This design was run with modified .lib files in place of the original ASAP7 PDK's. Gate delays, capacitances and power were changed (see the excerpt below), so these are not the results of the original ASAP7. The PDK's .lef, .gds and wire RC files are unchanged.

File: config.mk
export PLATFORM = asap7
export DESIGN_NAME = spi_cmd_arbiter_flat
export DESIGN_NICKNAME = d
export VERILOG_FILES = /design/src/rtl/spi_pkg.sv /design/src/rtl/spi_cmd_arbiter_if.sv /design/src/rtl/spi_rr_picker.sv /design/src/rtl/spi_cmd_arbiter.sv /design/src/flat_wrapper.sv
export SDC_FILE = /design/constraint.sdc
export NUM_CORES = 1
export LEC_CHECK = 0
export ABC_AREA = 1
export BUFFER_PORTS_ARGS = -buffer_cell BUFx4_ASAP7_75t_R
export CORE_MARGIN = 0.75
export CORE_UTILIZATION = 34
export CORNER = TC
export CTS_CLUSTER_DIAMETER = 30
export DETAILED_ROUTE_END_ITERATION = 8
export PLACE_DENSITY_LB_ADDON = 0.25
export SLEW_MARGIN = 20
export SYNTH_ARGS = -nofsm -noshare
export SYNTH_HDL_FRONTEND = slang
export SYNTH_SLANG_ARGS = --single-unit
export TC_NLDM_LIB_FILES = /design/modified/asap7sc7p5t_AO_RVT_TT_nldm_211120.lib /design/modified/asap7sc7p5t_INVBUF_RVT_TT_nldm_220122.lib /design/modified/asap7sc7p5t_OA_RVT_TT_nldm_211120.lib /design/modified/asap7sc7p5t_SIMPLE_RVT_TT_nldm_211120.lib /design/modified/asap7sc7p5t_SEQ_RVT_TT_nldm_220123.lib
File: constraint.sdc
# times in ps, capacitances in fF
create_clock -name clk -period 350 [get_ports clk]
set_input_delay 17.5 -clock clk [delete_from_list [all_inputs] [get_ports clk]]
set_output_delay 17.5 -clock clk [all_outputs]
set_load 5 [all_outputs]
File: src/rtl/spi_pkg.sv
// rtl/spi_pkg.sv - shared states, constants and helpers for the SPI command arbiter
//
// Purpose:
//   Common definitions imported by the arbiter, its round-robin picker and its
//   bus interface. The default command/read widths are the same constants the
//   SPI master is built with, so both sides of the command port agree.
//
// Contents:
//   DEFAULT_CMD_WIDTH   default command width (bit CMD_WIDTH-1 selects read)
//   DEFAULT_READ_WIDTH  default read data width
//   arb_state_e         arbiter FSM states IDLE / ISSUE / WAIT_RD
//   rd_bit()            index of the read/write flag inside a command word
//
// Ports: none.

package spi_pkg;

  localparam int DEFAULT_CMD_WIDTH  = 12;
  localparam int DEFAULT_READ_WIDTH = 8;

  typedef enum logic [1:0] {
    IDLE    = 2'd0,
    ISSUE   = 2'd1,
    WAIT_RD = 2'd2
  } arb_state_e;

  // The command MSB carries the direction: 1 = read, 0 = write.
  function automatic int rd_bit(input int cmd_width);
    return cmd_width - 1;
  endfunction

endpackage

File: src/rtl/spi_cmd_arbiter_if.sv
// rtl/spi_cmd_arbiter_if.sv - bus bundle between requesters, arbiter and SPI master
//
// Purpose:
//   Groups every handshake/data signal of the SPI command arbiter. Clock and
//   reset stay plain ports on the modules.
//
// Signals:
//   req_cmd     NUM_REQ*CMD_WIDTH  packed commands, slice i belongs to requester i
//   req_vld     NUM_REQ            per-requester command valid
//   req_rdy     NUM_REQ            per-requester accept (one-hot or zero)
//   rsp_vld     NUM_REQ            one-cycle read-data strobe to the owner
//   rsp_data    READ_WIDTH         shared read data, qualified by rsp_vld
//   rsp_err     1                  read timeout flag, valid with rsp_vld
//   m_cmd       CMD_WIDTH          command to the SPI master
//   m_cmd_vld   1                  command valid to the SPI master
//   m_cmd_rdy   1                  SPI master ready
//   m_read_vld  1                  SPI master read data valid
//   m_read_data READ_WIDTH         SPI master read data
//   busy        1                  arbiter owns a transaction
//   gnt_id      $clog2(NUM_REQ)    current/last granted requester
//
// Modports:
//   master  arbiter view (drives the SPI command port and the requester replies)
//   slave   environment view (requesters plus SPI master)

interface spi_cmd_arbiter_if
  import spi_pkg::*;
#(
  parameter int NUM_REQ    = 4,
  parameter int CMD_WIDTH  = DEFAULT_CMD_WIDTH,
  parameter int READ_WIDTH = DEFAULT_READ_WIDTH
) ();

  localparam int IDX_W = $clog2(NUM_REQ);

  logic [NUM_REQ*CMD_WIDTH-1:0] req_cmd;
  logic [NUM_REQ-1:0]           req_vld;
  logic [NUM_REQ-1:0]           req_rdy;
  logic [NUM_REQ-1:0]           rsp_vld;
  logic [READ_WIDTH-1:0]        rsp_data;
  logic                         rsp_err;
  logic [CMD_WIDTH-1:0]         m_cmd;
  logic                         m_cmd_vld;
  logic                         m_cmd_rdy;
  logic                         m_read_vld;
  logic [READ_WIDTH-1:0]        m_read_data;
  logic                         busy;
  logic [IDX_W-1:0]             gnt_id;

  modport master (
    input  req_cmd, req_vld, m_cmd_rdy, m_read_vld, m_read_data,
    output req_rdy, rsp_vld, rsp_data, rsp_err, m_cmd, m_cmd_vld, busy, gnt_id
  );

  modport slave (
    output req_cmd, req_vld, m_cmd_rdy, m_read_vld, m_read_data,
    input  req_rdy, rsp_vld, rsp_data, rsp_err, m_cmd, m_cmd_vld, busy, gnt_id
  );

endinterface

File: src/rtl/spi_rr_picker.sv
// rtl/spi_rr_picker.sv - combinational round-robin pick of the next requester
//
// Purpose:
//   Returns the first asserted request at or after rr_ptr, wrapping at
//   NUM_REQ-1 -> 0 (also for NUM_REQ that is not a power of two).
//
// Ports:
//   req      in   NUM_REQ          request vector
//   rr_ptr   in   $clog2(NUM_REQ)  highest-priority index this cycle
//   gnt      out  NUM_REQ          one-hot of the winner, zero when no request
//   gnt_idx  out  $clog2(NUM_REQ)  index of the winner (0 when no request)
//   any      out  1                at least one request present

module spi_rr_picker
  import spi_pkg::*;
#(
  parameter int  NUM_REQ = 4,
  localparam int IDX_W   = $clog2(NUM_REQ)
) (
  input  logic [NUM_REQ-1:0] req,
  input  logic [IDX_W-1:0]   rr_ptr,
  output logic [NUM_REQ-1:0] gnt,
  output logic [IDX_W-1:0]   gnt_idx,
  output logic               any
);

  // One extra bit so rr_ptr + offset can be wrapped by a single subtraction.
  logic [IDX_W:0]   sum;
  logic [IDX_W-1:0] idx;

  always_comb begin
    gnt     = '0;
    gnt_idx = '0;
    any     = 1'b0;
    sum     = '0;
    idx     = '0;
    for (int k = 0; k < NUM_REQ; k++) begin
      sum = {1'b0, rr_ptr} + (IDX_W + 1)'(k);
      if (sum >= (IDX_W + 1)'(NUM_REQ)) begin
        sum = sum - (IDX_W + 1)'(NUM_REQ);
      end
      idx = sum[IDX_W-1:0];
      if (!any && req[idx]) begin
        any      = 1'b1;
        gnt[idx] = 1'b1;
        gnt_idx  = idx;
      end
    end
  end

endmodule

File: src/rtl/spi_cmd_arbiter.sv
// rtl/spi_cmd_arbiter.sv - round-robin arbiter sharing one SPI master command port
//
// Purpose:
//   NUM_REQ requesters share one SPI master. A grant is held for the whole
//   transaction: a write until the master takes the command, a read until the
//   read data comes back. Read data is strobed only to the owning requester.
//
// Ports:
//   clk    in  system clock
//   rst_n  in  asynchronous active-low reset (shared with the SPI master)
//   bus    spi_cmd_arbiter_if.master: req_cmd/req_vld/req_rdy,
//          rsp_vld/rsp_data/rsp_err, m_cmd/m_cmd_vld/m_cmd_rdy,
//          m_read_vld/m_read_data, busy, gnt_id
//
// Configuration macro:
//   SPI_ARB_TIMEOUT_EN  adds a read watchdog; an unanswered read is completed
//                       with rsp_err=1 and rsp_data=0 TIMEOUT_CYCLES cycles
//                       after the master accepted it. Undefined: WAIT_RD waits
//                       forever and rsp_err is tied 0.

module spi_cmd_arbiter
  import spi_pkg::*;
#(
  parameter int NUM_REQ        = 4,
  parameter int CMD_WIDTH      = DEFAULT_CMD_WIDTH,
  parameter int READ_WIDTH     = DEFAULT_READ_WIDTH,
  parameter int TIMEOUT_CYCLES = 1024
) (
  input logic                clk,
  input logic                rst_n,
  spi_cmd_arbiter_if.master  bus
);

  localparam int IDX_W  = $clog2(NUM_REQ);
  localparam int RD_BIT = rd_bit(CMD_WIDTH);

  if (NUM_REQ < 2 || NUM_REQ > 8) begin : g_bad_num_req
    $error("spi_cmd_arbiter: NUM_REQ must be in 2..8");
  end
  if (TIMEOUT_CYCLES < 2 || TIMEOUT_CYCLES > 65535) begin : g_bad_timeout
    $error("spi_cmd_arbiter: TIMEOUT_CYCLES must be in 2..65535");
  end

  arb_state_e            state_q, state_d;
  logic [CMD_WIDTH-1:0]  buff_q, buff_d;
  logic                  is_rd_q, is_rd_d;
  logic [IDX_W-1:0]      gnt_id_q, gnt_id_d;
  logic [IDX_W-1:0]      rr_ptr_q, rr_ptr_d;
  logic [NUM_REQ-1:0]    rsp_vld_q, rsp_vld_d;
  logic [READ_WIDTH-1:0] rsp_data_q, rsp_data_d;

`ifdef SPI_ARB_TIMEOUT_EN
  // The counter is loaded with 1 on the master handshake, so it holds the
  // number of cycles elapsed since the read was accepted; the response then
  // lands exactly TIMEOUT_CYCLES cycles after that handshake.
  localparam logic [15:0] TO_LAST = 16'(TIMEOUT_CYCLES - 1);
  logic                  rsp_err_q, rsp_err_d;
  logic [15:0]           cnt_q, cnt_d;
`endif

  // Unpack the requester command slices.
  logic [CMD_WIDTH-1:0] cmd_arr [NUM_REQ];
  for (genvar i = 0; i < NUM_REQ; i++) begin : g_cmd
    assign cmd_arr[i] = bus.req_cmd[i*CMD_WIDTH +: CMD_WIDTH];
  end

  logic [NUM_REQ-1:0] pick_gnt;
  logic [IDX_W-1:0]   pick_idx;
  logic               pick_any;

  spi_rr_picker #(
    .NUM_REQ (NUM_REQ)
  ) u_picker (
    .req     (bus.req_vld),
    .rr_ptr  (rr_ptr_q),
    .gnt     (pick_gnt),
    .gnt_idx (pick_idx),
    .any     (pick_any)
  );

  always_ff @(posedge clk or negedge rst_n) begin
    if (!rst_n) begin
      state_q    <= IDLE;
      buff_q     <= '0;
      is_rd_q    <= 1'b0;
      gnt_id_q   <= '0;
      rr_ptr_q   <= '0;
      rsp_vld_q  <= '0;
      rsp_data_q <= '0;
`ifdef SPI_ARB_TIMEOUT_EN
      rsp_err_q  <= 1'b0;
      cnt_q      <= '0;
`endif
    end else begin
      state_q    <= state_d;
      buff_q     <= buff_d;
      is_rd_q    <= is_rd_d;
      gnt_id_q   <= gnt_id_d;
      rr_ptr_q   <= rr_ptr_d;
      rsp_vld_q  <= rsp_vld_d;
      rsp_data_q <= rsp_data_d;
`ifdef SPI_ARB_TIMEOUT_EN
      rsp_err_q  <= rsp_err_d;
      cnt_q      <= cnt_d;
`endif
    end
  end

  always_comb begin
    state_d    = state_q;
    buff_d     = buff_q;
    is_rd_d    = is_rd_q;
    gnt_id_d   = gnt_id_q;
    rr_ptr_d   = rr_ptr_q;
    rsp_vld_d  = '0;
    rsp_data_d = rsp_data_q;
`ifdef SPI_ARB_TIMEOUT_EN
    rsp_err_d  = 1'b0;
    cnt_d      = cnt_q;
`endif
    unique case (state_q)
      IDLE: begin
        if (pick_any) begin
          buff_d   = cmd_arr[pick_idx];
          is_rd_d  = cmd_arr[pick_idx][RD_BIT];
          gnt_id_d = pick_idx;
          state_d  = ISSUE;
        end
      end
      ISSUE: begin
        if (bus.m_cmd_rdy) begin
          // Priority moves past the requester just served, so a lone
          // requester still wins again on the very next IDLE cycle.
          rr_ptr_d = (gnt_id_q == IDX_W'(NUM_REQ - 1)) ? '0 : gnt_id_q + 1'b1;
          state_d  = is_rd_q ? WAIT_RD : IDLE;
`ifdef SPI_ARB_TIMEOUT_EN
          cnt_d    = 16'd1;
`endif
        end
      end
      WAIT_RD: begin
        // Real read data takes priority over a watchdog expiring the same cycle.
        if (bus.m_read_vld) begin
          rsp_vld_d[gnt_id_q] = 1'b1;
          rsp_data_d          = bus.m_read_data;
          state_d             = IDLE;
        end
`ifdef SPI_ARB_TIMEOUT_EN
        else if (cnt_q == TO_LAST) begin
          rsp_vld_d[gnt_id_q] = 1'b1;
          rsp_err_d           = 1'b1;
          rsp_data_d          = '0;
          state_d             = IDLE;
        end else begin
          cnt_d = cnt_q + 16'd1;
        end
`endif
      end
      default: state_d = IDLE;
    endcase
  end

  // req_rdy is gated with rst_n so nothing is accepted while reset is held.
  assign bus.req_rdy   = (rst_n && state_q == IDLE) ? pick_gnt : '0;
  assign bus.m_cmd     = buff_q;
  assign bus.m_cmd_vld = (state_q == ISSUE);
  assign bus.busy      = (state_q != IDLE);
  assign bus.gnt_id    = gnt_id_q;
  assign bus.rsp_vld   = rsp_vld_q;
  assign bus.rsp_data  = rsp_data_q;
`ifdef SPI_ARB_TIMEOUT_EN
  assign bus.rsp_err   = rsp_err_q;
`else
  assign bus.rsp_err   = 1'b0;
`endif

endmodule

File: src/flat_wrapper.sv
// flat-port wrapper written by rule: the top's interface ports become plain ports
module spi_cmd_arbiter_flat import spi_pkg::*;
#(
  parameter int NUM_REQ        = 4,
  parameter int CMD_WIDTH      = DEFAULT_CMD_WIDTH,
  parameter int READ_WIDTH     = DEFAULT_READ_WIDTH,
  parameter int TIMEOUT_CYCLES = 1024
)
  (clk, rst_n, bus_req_cmd, bus_req_vld, bus_m_cmd_rdy, bus_m_read_vld, bus_m_read_data, bus_req_rdy, bus_rsp_vld, bus_rsp_data, bus_rsp_err, bus_m_cmd, bus_m_cmd_vld, bus_busy, bus_gnt_id);
  spi_cmd_arbiter_if #(.NUM_REQ(NUM_REQ), .CMD_WIDTH(CMD_WIDTH), .READ_WIDTH(READ_WIDTH)) bus_i ();
  input logic clk;
  input logic rst_n;
  input wire logic [$bits(bus_i.req_cmd)-1:0] bus_req_cmd;
  input wire logic [$bits(bus_i.req_vld)-1:0] bus_req_vld;
  input wire logic [$bits(bus_i.m_cmd_rdy)-1:0] bus_m_cmd_rdy;
  input wire logic [$bits(bus_i.m_read_vld)-1:0] bus_m_read_vld;
  input wire logic [$bits(bus_i.m_read_data)-1:0] bus_m_read_data;
  output wire logic [$bits(bus_i.req_rdy)-1:0] bus_req_rdy;
  output wire logic [$bits(bus_i.rsp_vld)-1:0] bus_rsp_vld;
  output wire logic [$bits(bus_i.rsp_data)-1:0] bus_rsp_data;
  output wire logic [$bits(bus_i.rsp_err)-1:0] bus_rsp_err;
  output wire logic [$bits(bus_i.m_cmd)-1:0] bus_m_cmd;
  output wire logic [$bits(bus_i.m_cmd_vld)-1:0] bus_m_cmd_vld;
  output wire logic [$bits(bus_i.busy)-1:0] bus_busy;
  output wire logic [$bits(bus_i.gnt_id)-1:0] bus_gnt_id;
  assign bus_i.req_cmd = bus_req_cmd;
  assign bus_i.req_vld = bus_req_vld;
  assign bus_i.m_cmd_rdy = bus_m_cmd_rdy;
  assign bus_i.m_read_vld = bus_m_read_vld;
  assign bus_i.m_read_data = bus_m_read_data;
  assign bus_req_rdy = bus_i.req_rdy;
  assign bus_rsp_vld = bus_i.rsp_vld;
  assign bus_rsp_data = bus_i.rsp_data;
  assign bus_rsp_err = bus_i.rsp_err;
  assign bus_m_cmd = bus_i.m_cmd;
  assign bus_m_cmd_vld = bus_i.m_cmd_vld;
  assign bus_busy = bus_i.busy;
  assign bus_gnt_id = bus_i.gnt_id;
  spi_cmd_arbiter #(.NUM_REQ(NUM_REQ), .CMD_WIDTH(CMD_WIDTH), .READ_WIDTH(READ_WIDTH), .TIMEOUT_CYCLES(TIMEOUT_CYCLES)) u_core (.clk(clk), .rst_n(rst_n), .bus(bus_i));
endmodule
File: asap7_excerpts/config.mk
# Some lines of asap7/config.mk
# The design's config.mk overrides what is set with ?=.
export DONT_USE_CELLS          = *x1p*_ASAP7* *xp*_ASAP7*
export DONT_USE_CELLS          += SDF* ICG*
export PLACE_DENSITY ?= 0.60
export MIN_ROUTING_LAYER       ?= M2
export MIN_CLK_ROUTING_LAYER   ?= M4
export MAX_ROUTING_LAYER       ?= M7
File: asap7_excerpts/tech.lef
# Some lines of asap7/lef/asap7_tech_1x_201209.lef
LAYER M1
  TYPE ROUTING ;
  DIRECTION VERTICAL ;
  PITCH 0.036 ;
  WIDTH 0.018 ;
END M1
LAYER M2
  TYPE ROUTING ;
  DIRECTION HORIZONTAL ;
  WIDTH 0.018 ;
  PITCH 0.045 0.036 ;
END M2
LAYER M3
  TYPE ROUTING ;
  DIRECTION VERTICAL ;
  PITCH 0.036 ;
  WIDTH 0.018 ;
END M3
LAYER M4
  TYPE ROUTING ;
  DIRECTION HORIZONTAL ;
  PITCH 0.048 ;
  WIDTH 0.024 ;
END M4
LAYER M5
  TYPE ROUTING ;
  DIRECTION VERTICAL ;
  PITCH 0.048 ;
  WIDTH 0.024 ;
END M5
LAYER M6
  TYPE ROUTING ;
  DIRECTION HORIZONTAL ;
  PITCH 0.064 ;
  WIDTH 0.032 ;
END M6
LAYER M7
  TYPE ROUTING ;
  DIRECTION VERTICAL ;
  PITCH 0.064 ;
  WIDTH 0.032 ;
  TYPE ROUTING ;
  DIRECTION VERTICAL ;
END M7
# Some lines of asap7/lef/asap7sc7p5t_28_R_1x_220121a.lef
SITE asap7sc7p5t
  CLASS CORE ;
  SIZE 0.054 BY 0.270 ;
END asap7sc7p5t
File: asap7_excerpts/setRC.tcl
# Some lines of asap7/setRC.tcl
# Resistance in kohm and capacitance in fF, per um of wire. Final timing uses extracted values instead.
set_layer_rc -layer M2 -resistance 4.62311E-02 -capacitance 1.84542E-01
set_layer_rc -layer M3 -resistance 3.63251E-02 -capacitance 1.53955E-01
set_layer_rc -layer M4 -resistance 2.03083E-02 -capacitance 1.89434E-01
set_layer_rc -layer M5 -resistance 1.93005E-02 -capacitance 1.71593E-01
set_layer_rc -layer M6 -resistance 1.18619E-02 -capacitance 1.76146E-01
set_layer_rc -layer M7 -resistance 1.25311E-02 -capacitance 1.47030E-01
set_wire_rc -signal -resistance 3.23151E-02 -capacitance 1.73323E-01
set_wire_rc -clock -resistance 5.13971E-02 -capacitance 1.44549E-01
File: asap7_excerpts/modified/cells.lib
/* Modified .lib (not the original ASAP7 values) */
/* Excerpt of the modified library that the flow read. Cells: for some kinds of gate, the type with
   the most total area after synthesis of the first run. Some cells of the worst setup path after
   layout of the first run are included. Delay tables are given for some arcs of that path, cut to
   the rows and columns near its slews and loads. The other tables are samples, cut to their first
   index points. Units and nominal conditions, the same in each file, are given once. Other cells,
   attributes and tables are omitted. */
/* /design/modified/asap7sc7p5t_AO_RVT_TT_nldm_211120.lib (modified) */
library (asap7sc7p5t_AO_RVT_TT_nldm_211120) {
  delay_model : table_lookup;
  capacitive_load_unit (1,ff);
  leakage_power_unit : "1pW";
  time_unit : "1ps";
  voltage_unit : "1V";
  nom_voltage : 0.7;
  lu_table_template (delay_template_7x7_x1) {
    variable_1 : input_net_transition;
    variable_2 : total_output_net_capacitance;
  }
  power_lut_template (power_template_7x7_x1) {
    variable_1 : input_transition_time;
    variable_2 : total_output_net_capacitance;
  }
  cell (AOI21x1_ASAP7_75t_R) {
    area : 0.11664;
    leakage_power () {
      value : 144.733;
    }
    pin (Y) {
      direction : output;
      function : "(!A1 * !B) + (!A2 * !B)";
      timing () {
        related_pin : "A1";
        timing_sense : negative_unate;
        timing_type : combinational;
        cell_fall (delay_template_7x7_x1) {
          index_1 ("10, 20");
          index_2 ("0.36, 0.72");
          values ( \
            "5.52581, 6.23652", \
            "7.07662, 7.99923" \
          );
        }
      }
      internal_power () {
        related_pin : "B";
        when : "(!A1 * !A2)";
        rise_power (power_template_7x7_x1) {
          index_1 ("5, 10");
          index_2 ("0.36, 0.72, 1.44");
          values ( \
            "0.299315, 0.303973, 0.309656", \
            "0.292536, 0.298329, 0.303569" \
          );
        }
      }
    }
    pin (A1) {
      direction : input;
      capacitance : 0.934517;
    }
    pin (A2) {
      direction : input;
      capacitance : 0.809163;
    }
    pin (B) {
      direction : input;
      capacitance : 0.952871;
    }
  }
}
/* /design/modified/asap7sc7p5t_INVBUF_RVT_TT_nldm_220122.lib (modified) */
library (asap7sc7p5t_INVBUF_RVT_TT_nldm_211120) {
  lu_table_template (delay_template_7x7_x1) {
    variable_1 : input_net_transition;
    variable_2 : total_output_net_capacitance;
  }
  cell (BUFx12f_ASAP7_75t_R) {
    area : 0.26244;
    leakage_power () {
      value : 622.094;
    }
    pin (Y) {
      direction : output;
      function : "A";
    }
    pin (A) {
      direction : input;
      capacitance : 2.24916;
    }
  }
  cell (BUFx4_ASAP7_75t_R) {
    area : 0.10206;
    pin (Y) {
      direction : output;
      function : "A";
      timing () {
        related_pin : "A";
        timing_sense : positive_unate;
        timing_type : combinational;
        cell_fall (delay_template_7x7_x1) {
          index_1 ("5, 10");
          index_2 ("2.88, 5.76");
          values ( \
            "25.972, 29.5819", \
            "27.6152, 31.2041" \
          );
        }
      }
    }
    pin (A) {
      direction : input;
      capacitance : 0.517201;
    }
  }
  cell (INVx1_ASAP7_75t_R) {
    area : 0.04374;
    leakage_power () {
      value : 73.1571;
    }
    pin (Y) {
      direction : output;
      function : "!A";
    }
    pin (A) {
      direction : input;
      capacitance : 0.464946;
    }
  }
  cell (INVx3_ASAP7_75t_R) {
    area : 0.0729;
    pin (Y) {
      direction : output;
      function : "!A";
      timing () {
        related_pin : "A";
        timing_sense : negative_unate;
        timing_type : combinational;
        cell_fall (delay_template_7x7_x1) {
          index_1 ("10, 20, 40");
          index_2 ("1.44, 2.88");
          values ( \
            "7.07368, 9.18019", \
            "9.22468, 12.0866", \
            "11.9918, 15.9743" \
          );
        }
      }
    }
    pin (A) {
      direction : input;
      capacitance : 1.32515;
    }
  }
}
/* /design/modified/asap7sc7p5t_OA_RVT_TT_nldm_211120.lib (modified) */
library (asap7sc7p5t_OA_RVT_TT_nldm_211120) {
  lu_table_template (delay_template_7x7_x1) {
    variable_1 : input_net_transition;
    variable_2 : total_output_net_capacitance;
  }
  cell (OA21x2_ASAP7_75t_R) {
    area : 0.10206;
    leakage_power () {
      value : 184.935;
    }
    pin (Y) {
      direction : output;
      function : "(A1 * B) + (A2 * B)";
      timing () {
        related_pin : "A1";
        timing_sense : positive_unate;
        timing_type : combinational;
        cell_rise (delay_template_7x7_x1) {
          index_1 ("5, 10, 20");
          index_2 ("1.44, 2.88, 5.76");
          values ( \
            "23.9798, 28.1725, 35.4496", \
            "25.7088, 29.8987, 37.1667", \
            "29.4722, 33.5984, 40.8793" \
          );
        }
      }
    }
    pin (A1) {
      direction : input;
      capacitance : 0.521403;
    }
    pin (A2) {
      direction : input;
      capacitance : 0.549798;
    }
    pin (B) {
      direction : input;
      capacitance : 0.538295;
    }
  }
}
/* /design/modified/asap7sc7p5t_SIMPLE_RVT_TT_nldm_211120.lib (modified) */
library (asap7sc7p5t_SIMPLE_RVT_TT_nldm_211120) {
  lu_table_template (delay_template_7x7_x1) {
    variable_1 : input_net_transition;
    variable_2 : total_output_net_capacitance;
  }
  power_lut_template (power_template_7x7_x1) {
    variable_1 : input_transition_time;
    variable_2 : total_output_net_capacitance;
  }
  cell (AND2x2_ASAP7_75t_R) {
    area : 0.08748;
    pin (Y) {
      direction : output;
      function : "(A * B)";
      timing () {
        related_pin : "B";
        timing_sense : positive_unate;
        timing_type : combinational;
        cell_fall (delay_template_7x7_x1) {
          index_1 ("5, 10, 20, 40");
          index_2 ("1.44, 2.88");
          values ( \
            "14.8259, 17.2396", \
            "16.1444, 18.5714", \
            "19.0105, 21.4218", \
            "24.0494, 26.5444" \
          );
        }
      }
    }
    pin (A) {
      direction : input;
      capacitance : 0.41566;
    }
    pin (B) {
      direction : input;
      capacitance : 0.452637;
    }
  }
  cell (AND3x1_ASAP7_75t_R) {
    area : 0.08748;
    leakage_power () {
      value : 71.5396;
    }
    pin (Y) {
      direction : output;
      function : "(A * B * C)";
    }
    pin (A) {
      direction : input;
      capacitance : 0.507189;
    }
    pin (B) {
      direction : input;
      capacitance : 0.475593;
    }
    pin (C) {
      direction : input;
      capacitance : 0.474969;
    }
  }
  cell (NAND2x1_ASAP7_75t_R) {
    area : 0.08748;
    pin (Y) {
      direction : output;
      function : "(!A) + (!B)";
      timing () {
        related_pin : "B";
        timing_sense : negative_unate;
        timing_type : combinational;
        cell_rise (delay_template_7x7_x1) {
          index_1 ("20, 40, 80");
          index_2 ("0.72, 1.44");
          values ( \
            "13.1753, 16.6121", \
            "17.5981, 22.2872", \
            "23.9112, 30.3895" \
          );
        }
      }
    }
    pin (A) {
      direction : input;
      capacitance : 0.901067;
    }
    pin (B) {
      direction : input;
      capacitance : 0.901201;
    }
  }
  cell (NAND2x2_ASAP7_75t_R) {
    area : 0.1458;
    leakage_power () {
      value : 220.79;
    }
    pin (Y) {
      direction : output;
      function : "(!A) + (!B)";
    }
    pin (A) {
      direction : input;
      capacitance : 1.74907;
    }
    pin (B) {
      direction : input;
      capacitance : 1.85596;
    }
  }
  cell (NOR2x1_ASAP7_75t_R) {
    area : 0.08748;
    leakage_power () {
      value : 112.426;
    }
    pin (Y) {
      direction : output;
      function : "(!A * !B)";
      internal_power () {
        related_pin : "B";
        rise_power (power_template_7x7_x1) {
          index_1 ("5, 10, 20");
          index_2 ("0.72, 1.44");
          values ( \
            "0.374053, 0.381384", \
            "0.362194, 0.373474", \
            "0.354051, 0.360062" \
          );
        }
      }
    }
    pin (A) {
      direction : input;
      capacitance : 0.951292;
    }
    pin (B) {
      direction : input;
      capacitance : 0.966321;
    }
  }
  cell (NOR2x2_ASAP7_75t_R) {
    area : 0.1458;
    pin (Y) {
      direction : output;
      function : "(!A * !B)";
      timing () {
        related_pin : "A";
        timing_sense : negative_unate;
        timing_type : combinational;
        cell_fall (delay_template_7x7_x1) {
          index_1 ("20, 40, 80");
          index_2 ("1.44, 2.88, 5.76");
          values ( \
            "10.1899, 12.3195, 15.949", \
            "13.5398, 16.4327, 20.9954", \
            "18.213, 21.9473, 28.3018" \
          );
        }
      }
    }
    pin (A) {
      direction : input;
      capacitance : 1.83425;
    }
    pin (B) {
      direction : input;
      capacitance : 1.94829;
    }
  }
  cell (OR2x2_ASAP7_75t_R) {
    area : 0.08748;
    leakage_power () {
      value : 196.744;
    }
    pin (Y) {
      direction : output;
      function : "(A) + (B)";
      timing () {
        related_pin : "B";
        timing_sense : positive_unate;
        timing_type : combinational;
        cell_fall (delay_template_7x7_x1) {
          index_1 ("10, 20");
          index_2 ("1.44, 2.88");
          values ( \
            "18.315, 20.9171", \
            "20.7645, 23.367" \
          );
        }
      }
    }
    pin (A) {
      direction : input;
      capacitance : 0.349635;
    }
    pin (B) {
      direction : input;
      capacitance : 0.359327;
    }
  }
  cell (TIEHIx1_ASAP7_75t_R) {
    area : 0.04374;
    leakage_power () {
      value : 1.21003;
    }
    pin (H) {
      direction : output;
      function : "1";
    }
  }
  cell (XOR2x2_ASAP7_75t_R) {
    area : 0.16038;
    leakage_power () {
      value : 354.157;
    }
    pin (Y) {
      direction : output;
      function : "(A * !B) + (!A * B)";
      timing () {
        related_pin : "A";
        timing_sense : positive_unate;
        timing_type : combinational;
        when : "!B";
        cell_rise (delay_template_7x7_x1) {
          index_1 ("5, 10, 20");
          index_2 ("1.44, 2.88, 5.76");
          values ( \
            "25.981, 30.3872, 37.9388", \
            "27.3415, 31.7448, 39.2963", \
            "29.8643, 34.247, 41.7722" \
          );
        }
      }
    }
    pin (A) {
      direction : input;
      capacitance : 0.635378;
    }
    pin (B) {
      direction : input;
      capacitance : 0.670701;
    }
  }
}
/* /design/modified/asap7sc7p5t_SEQ_RVT_TT_nldm_220123.lib (modified) */
library (asap7sc7p5t_SEQ_RVT_TT_nldm_220123) {
  lu_table_template (delay_template_7x7) {
    variable_1 : input_net_transition;
    variable_2 : total_output_net_capacitance;
  }
  power_lut_template (passive_power_template_7x1) {
    variable_1 : input_transition_time;
  }
  cell (DFFASRHQNx1_ASAP7_75t_R) {
    area : 0.37908;
    leakage_power () {
      value : 294.326;
    }
    pin (QN) {
      direction : output;
      function : "IQN";
      timing () {
        related_pin : "CLK";
        timing_sense : non_unate;
        timing_type : rising_edge;
        cell_fall (delay_template_7x7) {
          index_1 ("10, 20");
          index_2 ("2.88, 5.76, 11.52");
          values ( \
            "57.2247, 68.3708, 86.315", \
            "60.0141, 71.1623, 89.108" \
          );
        }
      }
    }
    pin (CLK) {
      direction : input;
      capacitance : 0.374948;
      internal_power () {
        when : "(!D * !RESETN * !SETN * !QN)";
        rise_power (passive_power_template_7x1) {
          index_1 ("5, 10, 20");
          values ( \
            "0.421882, 0.417291, 0.40958" \
          );
        }
      }
    }
    pin (D) {
      direction : input;
      capacitance : 0.45496;
    }
    pin (RESETN) {
      direction : input;
      capacitance : 0.59923;
    }
    pin (SETN) {
      direction : input;
      capacitance : 0.874355;
    }
    ff (IQN,IQNN) {
      clear : "!SETN";
      clocked_on : "CLK";
      next_state : "!D";
      preset : "!RESETN";
    }
  }
}
Results with the modified .lib:
# Word-level counts from Yosys, hierarchy flattened
# Cells that the tools add are included.
# word_totals
reg_bits	31
inputBits	64
output_inout_bits	33
word_cells	104
# classes
n_addsub	8
order_cmp	15
n_eq_ne	6
n_mux	46
bitwise	4
reduce_logical	18
# ops
operator	n
two-way mux 4 bit	7
two-way mux 2 bit	13
binary-select mux 12 bit (select 2 bit)	1
two-way mux 12 bit	2
< comparator 2 x 3 -> 1 bit, second input constant	5
two-way mux 1 bit	13
>= comparator 3 bit, second input constant	4
OR 4 bit	3
demux 1 bit (select 2 bit)	5
>= comparator 2 x 1 -> 1 bit, second input constant	5
logical AND 1 bit	9
binary-select mux 1 bit (select 2 bit)	4
subtractor 2 x 1 -> 2 bit, second input constant	4
adder 2 x 2 -> 3 bit, second input constant	2
case mux 2 bit (3 select lines)	1
AND reduction 2 bit	3
== test 2 bit, second input constant	2
!= test 2 bit, second input constant	2
adder 2 x 1 -> 3 bit, second input constant	1
>= comparator 2 x 3 -> 1 bit, second input constant	1
zero test 1 bit	3
NOT 2 -> 3 bit	1
AND reduction 3 bit	1
adder 2 x 1 -> 2 bit, second input constant	1
other kinds (4)	4

# Longest topological paths before layout
# Gate-level depths: netlist of the first run.
# logic_depth
word_depth	18
ltp_mapped	16
mapped_depth_nobuf	12

# Cells and area by module
# Synthesis of the first run repeated with hierarchy kept, for this count alone.
# unflattened
hier_cells	308
area_unflattened_um2	37.179
# modules_own_cells
module	n_inst	cells_per_inst	area_per_inst_um2	seq_area_each_um2
spi_cmd_arbiter	1	241	29.714	11.372
spi_rr_picker	1	67	7.465	0.000

# Worst setup path before layout of the first run
# No wires, ideal clock.
# synth_timing
kind	reg2reg
start	register u_core.rr_ptr_q[1]
end	register u_core.buff_q[8] (netlist: u_core.bus.m_cmd[8])
setup_time_ps	15.7
arrival_time_ps	263.8
required_time_ps	334.3
setup_slack_ps	70.5
stages_incl_launch_ff	14
path_buffers	4
period_less_slack_ps	279.5
cell_sequence	DFFASRHQNx1 -> BUFx6f -> NOR2x1 -> NOR2x2 -> OR2x2 -> AOI21x1 -> AND3x1 -> BUFx6f -> AOI21x1 -> BUFx12f -> BUFx12f -> NAND2x2 -> NAND2x2 -> NAND2x2
# synth_between
elab_chain_cells	18
word_cells_on_any_way	42
cone_classes	7 x add/sub; 4 x order compare; 23 x mux; 1 x bitwise; 7 x reduce/logical
# synth_rtl
item	line	source
from (decl)	spi_cmd_arbiter.sv:48	logic [IDX_W-1:0] rr_ptr_q, rr_ptr_d;
from (signal assigned)	spi_cmd_arbiter.sv:99	rr_ptr_q <= rr_ptr_d;
parallel branches: the longest is 18 deep, another holds adder 2 x 1 -> 3 bit	-	
to (signal assigned)	spi_cmd_arbiter.sv:96	buff_q <= buff_d;
to (decl)	spi_cmd_arbiter.sv:45	logic [CMD_WIDTH-1:0] buff_q, buff_d;
# Parallel ways; which one is timed is not known. The select of a mux whose other input is x is not followed.
# A chain may end at the register's enable or synchronous reset.

# Worst setup path after layout of the first run
# layout_timing
start	register u_core.rr_ptr_q[1]
end	output bus_req_rdy[3]
# layout_between
elab_chain_cells	15
word_cells_on_any_way	60
cone_classes	7 x add/sub; 12 x order compare; 28 x mux; 3 x bitwise; 10 x reduce/logical
# layout_rtl
item	line	source
parallel branches: the longest is 13 deep, another holds adder 2 x 1 -> 3 bit	-	
two-way mux 4 bit (*)	spi_rr_picker.sv:43	if (!any && req[idx]) begin
two-way mux 4 bit (*)	spi_cmd_arbiter.sv:164	assign bus.req_rdy = (rst_n && state_q == IDLE) ? pick_gnt : '0;
to (decl)	flat_wrapper.sv:18	output wire logic [$bits(bus_i.req_rdy)-1:0] bus_req_rdy;
# Every way passes the cells marked *. The select of a mux whose other input is x is not followed.

# The excerpt's cells in the synthesized netlist of the first run
# synth_cell_usage
cell	n	total_area_um2
DFFASRHQNx1	30	11.372
AOI21x1	53	6.182
NOR2x1	60	5.249
INVx1	73	3.193
NAND2x2	14	2.041
NAND2x1	20	1.750
BUFx12f	4	1.050
AND3x1	9	0.787
NOR2x2	5	0.729
AND2x2	5	0.437
OR2x2	2	0.175
XOR2x2	1	0.160
OA21x2	1	0.102
INVx3	1	0.073
TIEHIx1	1	0.044
types not in the excerpt (11)	48	5.278
all cells	327	38.622

# Slew, load and delay along the final worst setup path of the first run
# Extracted parasitics: loads include the wires, and delays are computed at the effective capacitance, not at the whole load.
# layout_path_start
kind	reg2out
launch_clock_arrival_ps	52.3
# layout_path_arcs
cell	pins	edge_in_out	wire_delay_in_ps	in_slew_ps	fanout	load_cap_fF	cell_delay_ps	t_out_ps
DFFASRHQNx1	CLK -> QN	rise -> fall	0.0	18.9	6	5.81	70.5	122.7
NOR2x1	A -> Y	fall -> rise	1.1	48.7	4	4.49	26.6	150.5
NOR2x2	A -> Y	rise -> fall	0.3	36.5	5	3.79	17.0	167.8
OR2x2	B -> Y	fall -> fall	0.2	18.1	3	2.34	21.9	189.8
AND2x2	B -> Y	fall -> fall	0.1	11.0	3	2.23	17.7	207.6
AOI21x1	A2 -> Y	fall -> rise	0.2	10.0	2	1.86	10.4	218.2
INVx3	A -> Y	rise -> fall	0.2	18.4	2	1.73	9.4	227.7
BUFx3	A -> Y	fall -> fall	0.2	9.8	9	8.99	27.2	255.1
NAND2x1	B -> Y	fall -> rise	0.7	26.0	1	0.97	15.8	271.7
AOI21x1	A1 -> Y	rise -> fall	0.1	18.0	1	0.58	7.3	279.1
BUFx4	A -> Y	fall -> fall	0.0	9.3	1	5.20	30.0	309.1
# layout_capture
arrival_time_ps	309.6
required_time_ps	332.5
setup_slack_ps	22.9

Results with the modified .lib:
==> results.sh, run 1 <==
export IMPL_worstSetupEndpointType="output port"
export IMPL_fmax_ghz=3.06
export IMPL_die_h_um=12.2
export IMPL_highest_layer="M5"
export IMPL_globalRoute_totalOverflow=0
export IMPL_yosysSeqAreaShare_pct=29.4
export IMPL_synth_cell_types=26
export IMPL_io_buffers=95
export IMPL_syn_inst=327
export IMPL_post_route_period_util_pct=93.5
export IMPL_design_area_um2=52.7
export IMPL_gp_congestion=0.540
export IMPL_synth_top_area_share_pct=29.4
export IMPL_seqPwrFrac_pct=23.2
export IMPL_die_w_um=12.2
export IMPL_cts_tree="done"
export IMPL_drive_above_1_share_pct=34.8
export IMPL_path_cells="NOR2x1, NOR2x2, OR2x2, AND2x2, AOI21x1, INVx3, BUFx3, NAND2x1, AOI21x1, BUFx4"
export IMPL_cp_data_arrival_time_ps=310
export IMPL_grt_pass1_vias=3042
export IMPL_max_slew_margin_pct=62.8
export IMPL_via_per_inst=5.45
export IMPL_diodes=0
export IMPL_cellPowerDensity_nw_per_um2=24300
export IMPL_endpoint="bus_req_rdy[3]"
export IMPL_wl_m3_um=377
export IMPL_post_place_ws_ps=29.1
export IMPL_reg2reg_slack_ps=39
export IMPL_synth_avg_cell_area_um2=0.118
export IMPL_path_max_fanout=9
export IMPL_cp_common_cell="AOI21x1"
export IMPL_p_leak_nw=38.0
export IMPL_io_pins=97
export IMPL_cp_required_ps=333
export IMPL_syn_to_final_growth_pct=36.5
export IMPL_path_clk_slew_ps=19
export IMPL_status="finished clean"
export IMPL_layout_min_cycle_time_ps=327
export IMPL_die_area_um2=148
export IMPL_clk_latency_ps=52
export IMPL_antenna_left=0
export IMPL_root_buffer="BUFx4"
export IMPL_fin_nets=532
export IMPL_path_class="reg -> out"
export IMPL_hold_viol=0
export IMPL_timing_rr_end="u_core.bus.m_cmd[6]"
export IMPL_fin_tns_setup_ps=0
export IMPL_max_cap_viol_count=0
export IMPL_skew_ps=2.61
export IMPL_drc_errors=0
export IMPL_drv_slew=0
export IMPL_critPathLaunch="u_core.rr_ptr_q[1]"
export IMPL_grt_max_degree=36
export IMPL_layout_setup_ws_ps=22.9
export IMPL_vias=2982
export IMPL_wl_m4_um=68
export IMPL_fill_cells=638
export IMPL_fp_row_count=39
export IMPL_switchingPower_w=0.000583
export IMPL_wirelength_um=799
export IMPL_ys_seq_elements=30
export IMPL_cp_slowest_stage_delay_ps=70
export IMPL_pwr_share_clk_pct=5.9
export IMPL_p_sw_share_pct=45.6
export IMPL_start_kind="flip-flop"
export IMPL_firstDrtPassIters=2
export IMPL_drtIter0Drc=38
export IMPL_wl_per_cell_um=1.46
export IMPL_dpl_cell_area_um2=50.5
export IMPL_initial_core_util_pct=34.5
export IMPL_cts_sinks=30
export IMPL_core_area_um2=112
export IMPL_grt_pass1_wl_um=1370
export IMPL_track_usage_pct=7.01
export IMPL_synth_area_um2=38.6
export IMPL_clock_path_buffers=2
export IMPL_rr_startpoint="u_core.rr_ptr_q[0]"
export IMPL_slowest_stage="DFFASRHQNx1"
export IMPL_synth_area_leaders="DFFASRHQNx1, AOI21x1, NOR2x1"
export IMPL_final_setup_viol_count=0
export IMPL_hold_class="in -> reg"
export IMPL_h_tree_depth=2
export IMPL_tightest_slew_ps=119
export IMPL_ys_warnings_count=1
export IMPL_rr_worst_depth=14
export IMPL_wl_m2_um=323
export IMPL_grt_setup_unrepaired="no"
export IMPL_power_internal_w=0.000696
export IMPL_hold_ws_ps=1.51
export IMPL_synth_area_leader_cell="DFFASRHQNx1"
export IMPL_dp_hpwl_um=647
export IMPL_power_share_combinational_pct=70.9
export IMPL_cts_made_buffers=5
export IMPL_ir_drop_uv=7900
-- metal layers --
layer  global-route usage (%)  up-vias
M1                          -     1242
M2                       15.7     1545
M3                       13.9      148
M4                       2.72       47
M5                       1.89        0
M6                          0        0
M7                          0        -
-- cells in the mapped netlist, drive strengths merged --
library cell   n
AND2           5
AND3           9
AO21          13
AO32           1
AOI21         53
AOI211         8
AOI22          3
AOI221         1
BUF           15
DFFASRHQN     30
INV           80
NAND2         34
NAND3          2
NOR2          65
OA21           1
OR2            2
OR3            2
TIEHI          1
TIELO          1
XOR2           1
-- worst min-delay path by stage --
stage	cells past startpoint	end	startpoint
CTS	5	u_core.bus.m_cmd[9]	bus_req_cmd[21]
global route	5	u_core.bus.m_cmd[9]	bus_req_cmd[9]
detailed placement	1	u_core.bus.rsp_data[5]	rst_n
floorplan	0	u_core.bus.gnt_id[0]	rst_n
global placement	1	u_core.bus.rsp_data[5]	rst_n
finish	5	u_core.bus.m_cmd[8]	bus_req_cmd[20]
-- per-stage QoR --
stage / std cells / util (%) / total power (W)
detailed placement: 522 / 45.1 / 0.00120
CTS: 547 / 47.1 / 0.00129
floorplan: 356 / - / 0.00111
global placement: 522 / 45.1 / 0.00120
finish: 547 / 47.1 / 0.00128
global route: 547 / 47.1 / 0.00134
-- layout make-up --
cell class / count / area [µm²] / share of cell area (%)
multi-input cells: 200 / 21.4 / 40.6
repair buffers: 120 / 11.8 / 22.4
clock inverters: 1 / 0.0875 / 0.166
flip-flops and latches: 30 / 11.4 / 21.6
inverters: 80 / 3.62 / 6.86
well taps: 78 / 2.27 / 4.31
tie cells: 31 / 1.36 / 2.57
clock buffers: 7 / 0.831 / 1.58
-- cell families (layout without fill, tap and decap cells) --
logic type | Yosys count | in the layout | synth area share (%)
compound gates | 80 | 80 | 24.8
xor+xnor | 1 | 1 | 0.415
buf+inv | 95 | 208 | 14.9
flops | 30 | 30 | 29.4
other cells | 2 | 31 | 0.227
simple gates | 119 | 119 | 30.2
-- worst max-delay path, delay by kind of cell, from the launching register on --
family | cells | cell delay (ps)
flip-flops | 1 | 70
buffers and inverters | 3 | 67
AND/OR/NAND/NOR | 5 | 99
AO/OA/AOI/OAI | 2 | 18
-- repair_timing --
item                                    4_1_cts  5_1_grt
setup buffers                                 3        0
endpoints found under the hold margin        43        0
endpoints found under the setup margin        1        0
hold buffers                                 14        0
gates resized for setup                       0        0
-- layout by cell type, fill, tap and decap left out, types with 2 or more instances in the layout --
cell,count
AND2x2,5
AND3x1,9
AO21x1,13
AOI211x1,8
AOI21x1,53
AOI22x1,3
BUFx2,14
BUFx3,9
BUFx4,100
BUFx6f,3
DFFASRHQNx1,30
INVx1,73
INVx2,6
NAND2x1,20
NAND2x2,14
NAND3x1,2
NOR2x1,60
NOR2x2,5
OR2x2,2
OR3x1,2
TIEHIx1,30
-- registers in the layout (all words and copies together), names as in the netlist --
name and flops:
u_core.bus.gnt_id 2, u_core.rr_ptr_q 2, u_core.bus.rsp_data 8, u_core.bus.rsp_vld 4, u_core.state_q 2, u_core.bus.m_cmd 12
-- power groups by stage --
stage	Combinational (W)	Sequential, W	Clock [W]
2_1_floorplan	0.000811	0.000295	0
3_3_place_gp	0.000888	0.000308	0
3_5_place_dp	0.000896	0.000307	0
4_1_cts	0.000916	0.000298	0.0000767
5_1_grt	0.000959	0.000301	0.0000805
6_report	0.000907	0.000297	0.0000753
Power figures use the tool's default switching activity.
==> run 2: changes to the inputs <==
==> constraint.sdc (replaced) <==
# times in ps, capacitances in fF
create_clock -name clk -period 350 [get_ports clk]
set_input_delay 35 -clock clk [delete_from_list [all_inputs] [get_ports clk]]
set_output_delay 35 -clock clk [all_outputs]
set_load 5 [all_outputs]
Results with the modified .lib:
==> run 2 against run 1 <==
Design area fell by 2.7%. First-iteration DRC count is 11% lower. Sequential power hardly changed. Register-to-register slack improved by 2 ps. Critical path type unchanged. Highest routed layer unchanged.
==> results.sh, run 2 (synthesis gave the netlist of run 1 again) <==
export IMPL_antenna_left=0
export IMPL_clk_latency_ps=53
export IMPL_fin_tns_setup_ps=0
export IMPL_dpl_cell_area_um2=50.3
export IMPL_cellPowerDensity_nw_per_um2=24600
export IMPL_largest_register_ff_count=12
export IMPL_wl_per_cell_um=1.46
export IMPL_fin_util_pct=45.8
export IMPL_layout_common_cells="BUFx4, INVx1, NOR2x1, AOI21x1"
export IMPL_wl_m2_um=311
export IMPL_wl_m4_um=80
export IMPL_drc_errors=0
export IMPL_globalRoute_totalOverflow=0
export IMPL_drv_slew=0
export IMPL_die_w_um=12.2
export IMPL_die_h_um=12.2
export IMPL_wl_m3_um=356
export IMPL_vias=2902
export IMPL_via_per_inst=5.49
export IMPL_layout_min_cycle_time_ps=336
export IMPL_post_route_period_util_pct=96.1
export IMPL_worstSetupEndpointType="output port"
export IMPL_cts_tree="done"
export IMPL_path_clk_slew_ps=19
export IMPL_cp_required_ps=315
export IMPL_tightest_slew_ps=121
export IMPL_cts_sinks=30
export IMPL_gp_congestion=0.529
export IMPL_path_max_fanout=15
export IMPL_design_area_um2=51.3
export IMPL_power_w=0.00126
export IMPL_fmax_ghz=2.97
export IMPL_max_cap_viol_count=0
export IMPL_ir_drop_uv=8530
export IMPL_h_tree_depth=2
export IMPL_hold_viol=0
export IMPL_max_slew_margin_pct=62.2
export IMPL_clock_path_buffers=2
export IMPL_cts_made_buffers=5
export IMPL_grt_setup_unrepaired="no"
export IMPL_status="finished clean"
export IMPL_dp_hpwl_um=636
export IMPL_grt_pass1_wl_um=1320
export IMPL_io_buffers=95
export IMPL_fin_nets=514
export IMPL_cp_data_arrival_time_ps=301
export IMPL_fp_row_count=39
export IMPL_io_pins=97
export IMPL_skew_ps=3.08
export IMPL_final_common_cell="BUFx4"
export IMPL_diodes=0
export IMPL_grt_max_degree=32
export IMPL_firstDrtPassIters=2
export IMPL_hold_class="in -> reg"
export IMPL_core_area_um2=112
export IMPL_drtIter0Drc=34
export IMPL_track_usage_pct=6.76
export IMPL_start_kind="flip-flop"
export IMPL_syn_to_final_growth_pct=32.9
export IMPL_p_leak_nw=36.9
export IMPL_initial_core_util_pct=34.5
export IMPL_path_class="reg -> out"
export IMPL_grt_pass1_vias=2957
export IMPL_final_setup_viol_count=0
export IMPL_die_area_um2=148
export IMPL_wirelength_um=774
export IMPL_drive_above_1_share_pct=32.2
export IMPL_root_buffer="BUFx4"
run 2: cell count changes in the layout (fill, tap and decap cells not counted), sizes merged:
cell  previous run  this run
BUF            127       109
run 2: cell type report:
class / count / area, µm²
Clock buffer: 7 / 0.831
Clock inverter: 1 / 0.0875
Fill cell: 634 / 60.7
Inverter: 80 / 3.62
Multi-Input combinational cell: 200 / 21.4
Sequential cell: 30 / 11.4
Tap cell: 78 / 2.27
Tie cell: 31 / 1.36
Timing Repair Buffer: 102 / 10.4
run 2: report_power, final:
group | switching [W] | internal (W) | leakage (nW)
Clock | 0.0000326 | 0.0000426 | 0.937
Sequential | 0.0000321 | 0.000265 | 5.22
Combinational | 0.000514 | 0.000375 | 30.7
Total | 0.000578 | 0.000682 | 36.9
run 2: repair_timing:
| action | in CTS | in global routing |
|---|---|---|
| resized for setup | 0 | 1 |
| endpoints found under the setup margin | 0 | 1 |
| hold endpoints to repair | 30 | 0 |
| hold buffers | 1 | 0 |
| setup buffers | 0 | 0 |
run 2: per-stage QoR:
step	instances	hold slack [ps]	setup slack (ps)
4_1_cts	529	3.02	9.23
3_3_place_gp	520	54.2	50.8
3_5_place_dp	520	54.0	48.4
6_report	529	4.18	13.7
5_1_grt	529	1.09	1.32
2_1_floorplan	356	17.4	70.5
run 2: layer usage:
| metal | part of all wire, % | vias to the layer above | GRT usage [%] |
|---|---|---|---|
| M1 | - | 1206 | - |
| M2 | 40 | 1501 | 15.4 |
| M3 | 46 | 152 | 12.9 |
| M4 | 10 | 43 | 3.31 |
| M5 | 3.2 | 0 | 1.62 |
| M6 | 0 | 0 | 0 |
| M7 | 0 | - | 0 |
run 2: critical path, cell delays in order (launching register included):
cell	delay (ps)
DFFASRHQNx1	48
BUFx4f	32
AND2x2	28
NOR2x2	13
OR2x2	22
AND2x2	17
AOI21x1	10
INVx3	20
NAND2x1	17
AOI21x1	7
BUFx4	30
run 2: worst paths after layout:
path / from / endpoint / slack (ps) / cells past startpoint
hold / removal: bus_m_read_data[0] / u_core.bus.rsp_data[0] / 4 / 2
hold reg to reg: u_core.bus.m_cmd[5] / u_core.bus.m_cmd[5] / 55 / 3
min in group asynchronous: rst_n / u_core.bus.rsp_data[5] / 9 / 2
setup / recovery: u_core.rr_ptr_q[0] / bus_req_rdy[3] / 14 / 10
setup reg to reg: u_core.rr_ptr_q[0] / u_core.bus.m_cmd[8] / 41 / 12
max in group asynchronous: rst_n / u_core.rr_ptr_q[1] / 319 / 2
==> run 3: changes to the inputs <==
- CORE_ASPECT_RATIO: default -> 0.8
- SLEW_MARGIN: 20 -> 5
Results with the modified .lib:
==> run 3 against run 2 <==
Via count about the same. Highest routed layer unchanged. Sequential share of layout area decreased by 0.050 points. Maximum frequency increased by 3.1%. Sequential power about the same.
==> results.sh, run 3 (synthesis gave the netlist of run 1 again) <==
export IMPL_path_clk_slew_ps=19
export IMPL_layout_min_cycle_time_ps=326
export IMPL_via_per_inst=5.53
export IMPL_design_area_um2=51.4
export IMPL_io_buffers=95
export IMPL_track_usage_pct=7.02
export IMPL_regArea_um2=11.4
export IMPL_slowest_stage="DFFASRHQNx1"
export IMPL_post_place_ws_ps=21.7
export IMPL_wl_per_cell_um=1.52
export IMPL_switchingPower_w=0.000581
export IMPL_dpl_cell_area_um2=50.2
export IMPL_core_area_um2=112
export IMPL_p_sw_share_pct=45.7
export IMPL_gp_congestion=0.530
export IMPL_fin_cells=524
export IMPL_largest_register_ff_count=12
export IMPL_globalRoute_totalOverflow=0
export IMPL_p_leak_nw=37.3
export IMPL_path_class="reg -> out"
export IMPL_cts_tree="done"
export IMPL_worstSetupEndpointType="output port"
export IMPL_drive_above_1_share_pct=32.6
export IMPL_max_cap_viol_count=0
export IMPL_cp_data_arrival_time_ps=291
export IMPL_final_common_cell="BUFx4"
export IMPL_cts_sinks=30
export IMPL_firstDrtPassIters=3
export IMPL_cts_made_buffers=5
export IMPL_skew_ps=2.59
export IMPL_cellPowerDensity_nw_per_um2=24700
export IMPL_die_area_um2=148
export IMPL_grt_max_degree=36
export IMPL_multiInputGateArea_um2=21.4
export IMPL_layout_setup_ws_ps=23.7
export IMPL_fp_row_count=35
export IMPL_start_kind="flip-flop"
export IMPL_drtIter0Drc=36
export IMPL_status="finished clean"
export IMPL_hold_viol=0
export IMPL_cp_required_ps=315
export IMPL_die_h_um=11.0
export IMPL_fill_cells=632
export IMPL_ir_drop_uv=5660
export IMPL_antenna_left=0
export IMPL_fmax_ghz=3.06
export IMPL_final_setup_viol_count=0
export IMPL_post_route_period_util_pct=93.2
export IMPL_vias=2900
export IMPL_fin_nets=517
export IMPL_clock_path_buffers=2
export IMPL_power_share_combinational_pct=70.8
export IMPL_wirelength_um=794
export IMPL_syn_to_final_growth_pct=33.2
export IMPL_grt_setup_unrepaired="no"
export IMPL_root_buffer="BUFx4"
export IMPL_dp_hpwl_um=654
export IMPL_hold_ws_ps=4.17
export IMPL_seqPwrFrac_pct=23.2
export IMPL_crit_family="buffers and inverters"
export IMPL_max_slew_margin_pct=62.8
export IMPL_diodes=0
export IMPL_pwr_share_clk_pct=5.9
export IMPL_cp_slowest_stage_delay_ps=50
export IMPL_drc_errors=0
export IMPL_power_internal_w=0.000691
export IMPL_drv_slew=0
export IMPL_hold_class="in -> reg"
export IMPL_die_w_um=13.4
export IMPL_grt_pass1_wl_um=1340
export IMPL_fin_tns_setup_ps=0
export IMPL_tightest_slew_ps=119
export IMPL_grt_pass1_vias=2951
export IMPL_io_pins=97
export IMPL_initial_core_util_pct=34.4
export IMPL_worst_path_buf_inv=4
export IMPL_clk_latency_ps=53
export IMPL_dpl_cell_count=513
export IMPL_path_cells="BUFx6f, BUFx3, NOR2x1, AOI21x1, OR2x2, AND2x2, AOI21x1, INVx3, NAND2x1, AOI21x1, BUFx4"
export IMPL_layout_common_cells="BUFx4, INVx1, NOR2x1, AOI21x1"
export IMPL_path_max_fanout=10
export IMPL_cp_common_cell="AOI21x1"
export IMPL_h_tree_depth=2
==> run 3: layout make-up <==
cell class                 instances  share of cell area [%]
tap                               70                    3.97
multi-input combinational        200                    41.6
timing repair buffer             105                    20.9
clock inverter                     1                   0.170
clock buffer                       7                    1.62
tie                               31                    2.64
inverter                          80                    7.03
sequential                        30                    22.1
==> run 3: worst reg2reg max path, stage delays in order (launching register included) <==
cell and delay [ps]:
DFFASRHQNx1 50, BUFx6f 25, BUFx6f 21, NOR2x1 12
AOI21x1 10, AOI22x1 25, NAND2x1 16, AOI21x1 11
INVx2 19, AOI21x1 12, BUFx6f 32, NOR2x1 30
INVx1 12, NAND2x1 13, NAND2x2 11
==> run 3: timing repair <==
action / CTS / global route
setup buffers: 2 / 0
endpoints found under the hold margin: 30 / 0
gates resized for setup: 0 / 0
endpoints found under the setup margin: 2 / 0
hold buffers: 1 / 0
==> run 3: path summary, 6_finish.rpt <==
| path | from | endpoint | slack (ps) | depth (start not counted) |
|---|---|---|---|---|
| worst max-delay path | u_core.rr_ptr_q[0] | bus_req_rdy[3] | 24 | 11 |
| worst min-delay path | bus_m_read_data[1] | u_core.bus.rsp_data[1] | 4 | 2 |
| worst max register to register | u_core.rr_ptr_q[0] | u_core.bus.m_cmd[10] | 38 | 14 |
| worst min register to register | u_core.bus.m_cmd[2] | u_core.bus.m_cmd[2] | 55 | 3 |
| max in group asynchronous | rst_n | u_core.bus.m_cmd[0] | 318 | 2 |
| min in group asynchronous | rst_n | u_core.bus.rsp_data[2] | 9 | 2 |
==> run 3: power groups by stage <==
stage                     logic (W)  registers (W)  clock network [W]
after global routing       0.000953       0.000299          0.0000811
after detailed placement   0.000893       0.000307                  0
after CTS                  0.000911       0.000296          0.0000773
final                      0.000901       0.000295          0.0000755
after floorplan            0.000811       0.000295                  0
after global placement     0.000886       0.000306                  0
==> run 3: stage by stage <==
step | util (%) | power (W)
final | 45.8 | 0.00127
after global routing | 45.8 | 0.00133
after CTS | 45.8 | 0.00128
after detailed placement | 44.7 | 0.00120
after global placement | 44.7 | 0.00119
after floorplan | - | 0.00111
==> run 3: metal layers <==
metal / GRT usage, % / up-vias / wire length (µm)
M1: - / 1212 / -
M2: 16.7 / 1473 / 336
M3: 12.4 / 171 / 332
M4: 3.60 / 44 / 96
M5: 1.91 / 0 / 29
M6: 0 / 0 / 0
M7: 0 / - / 0
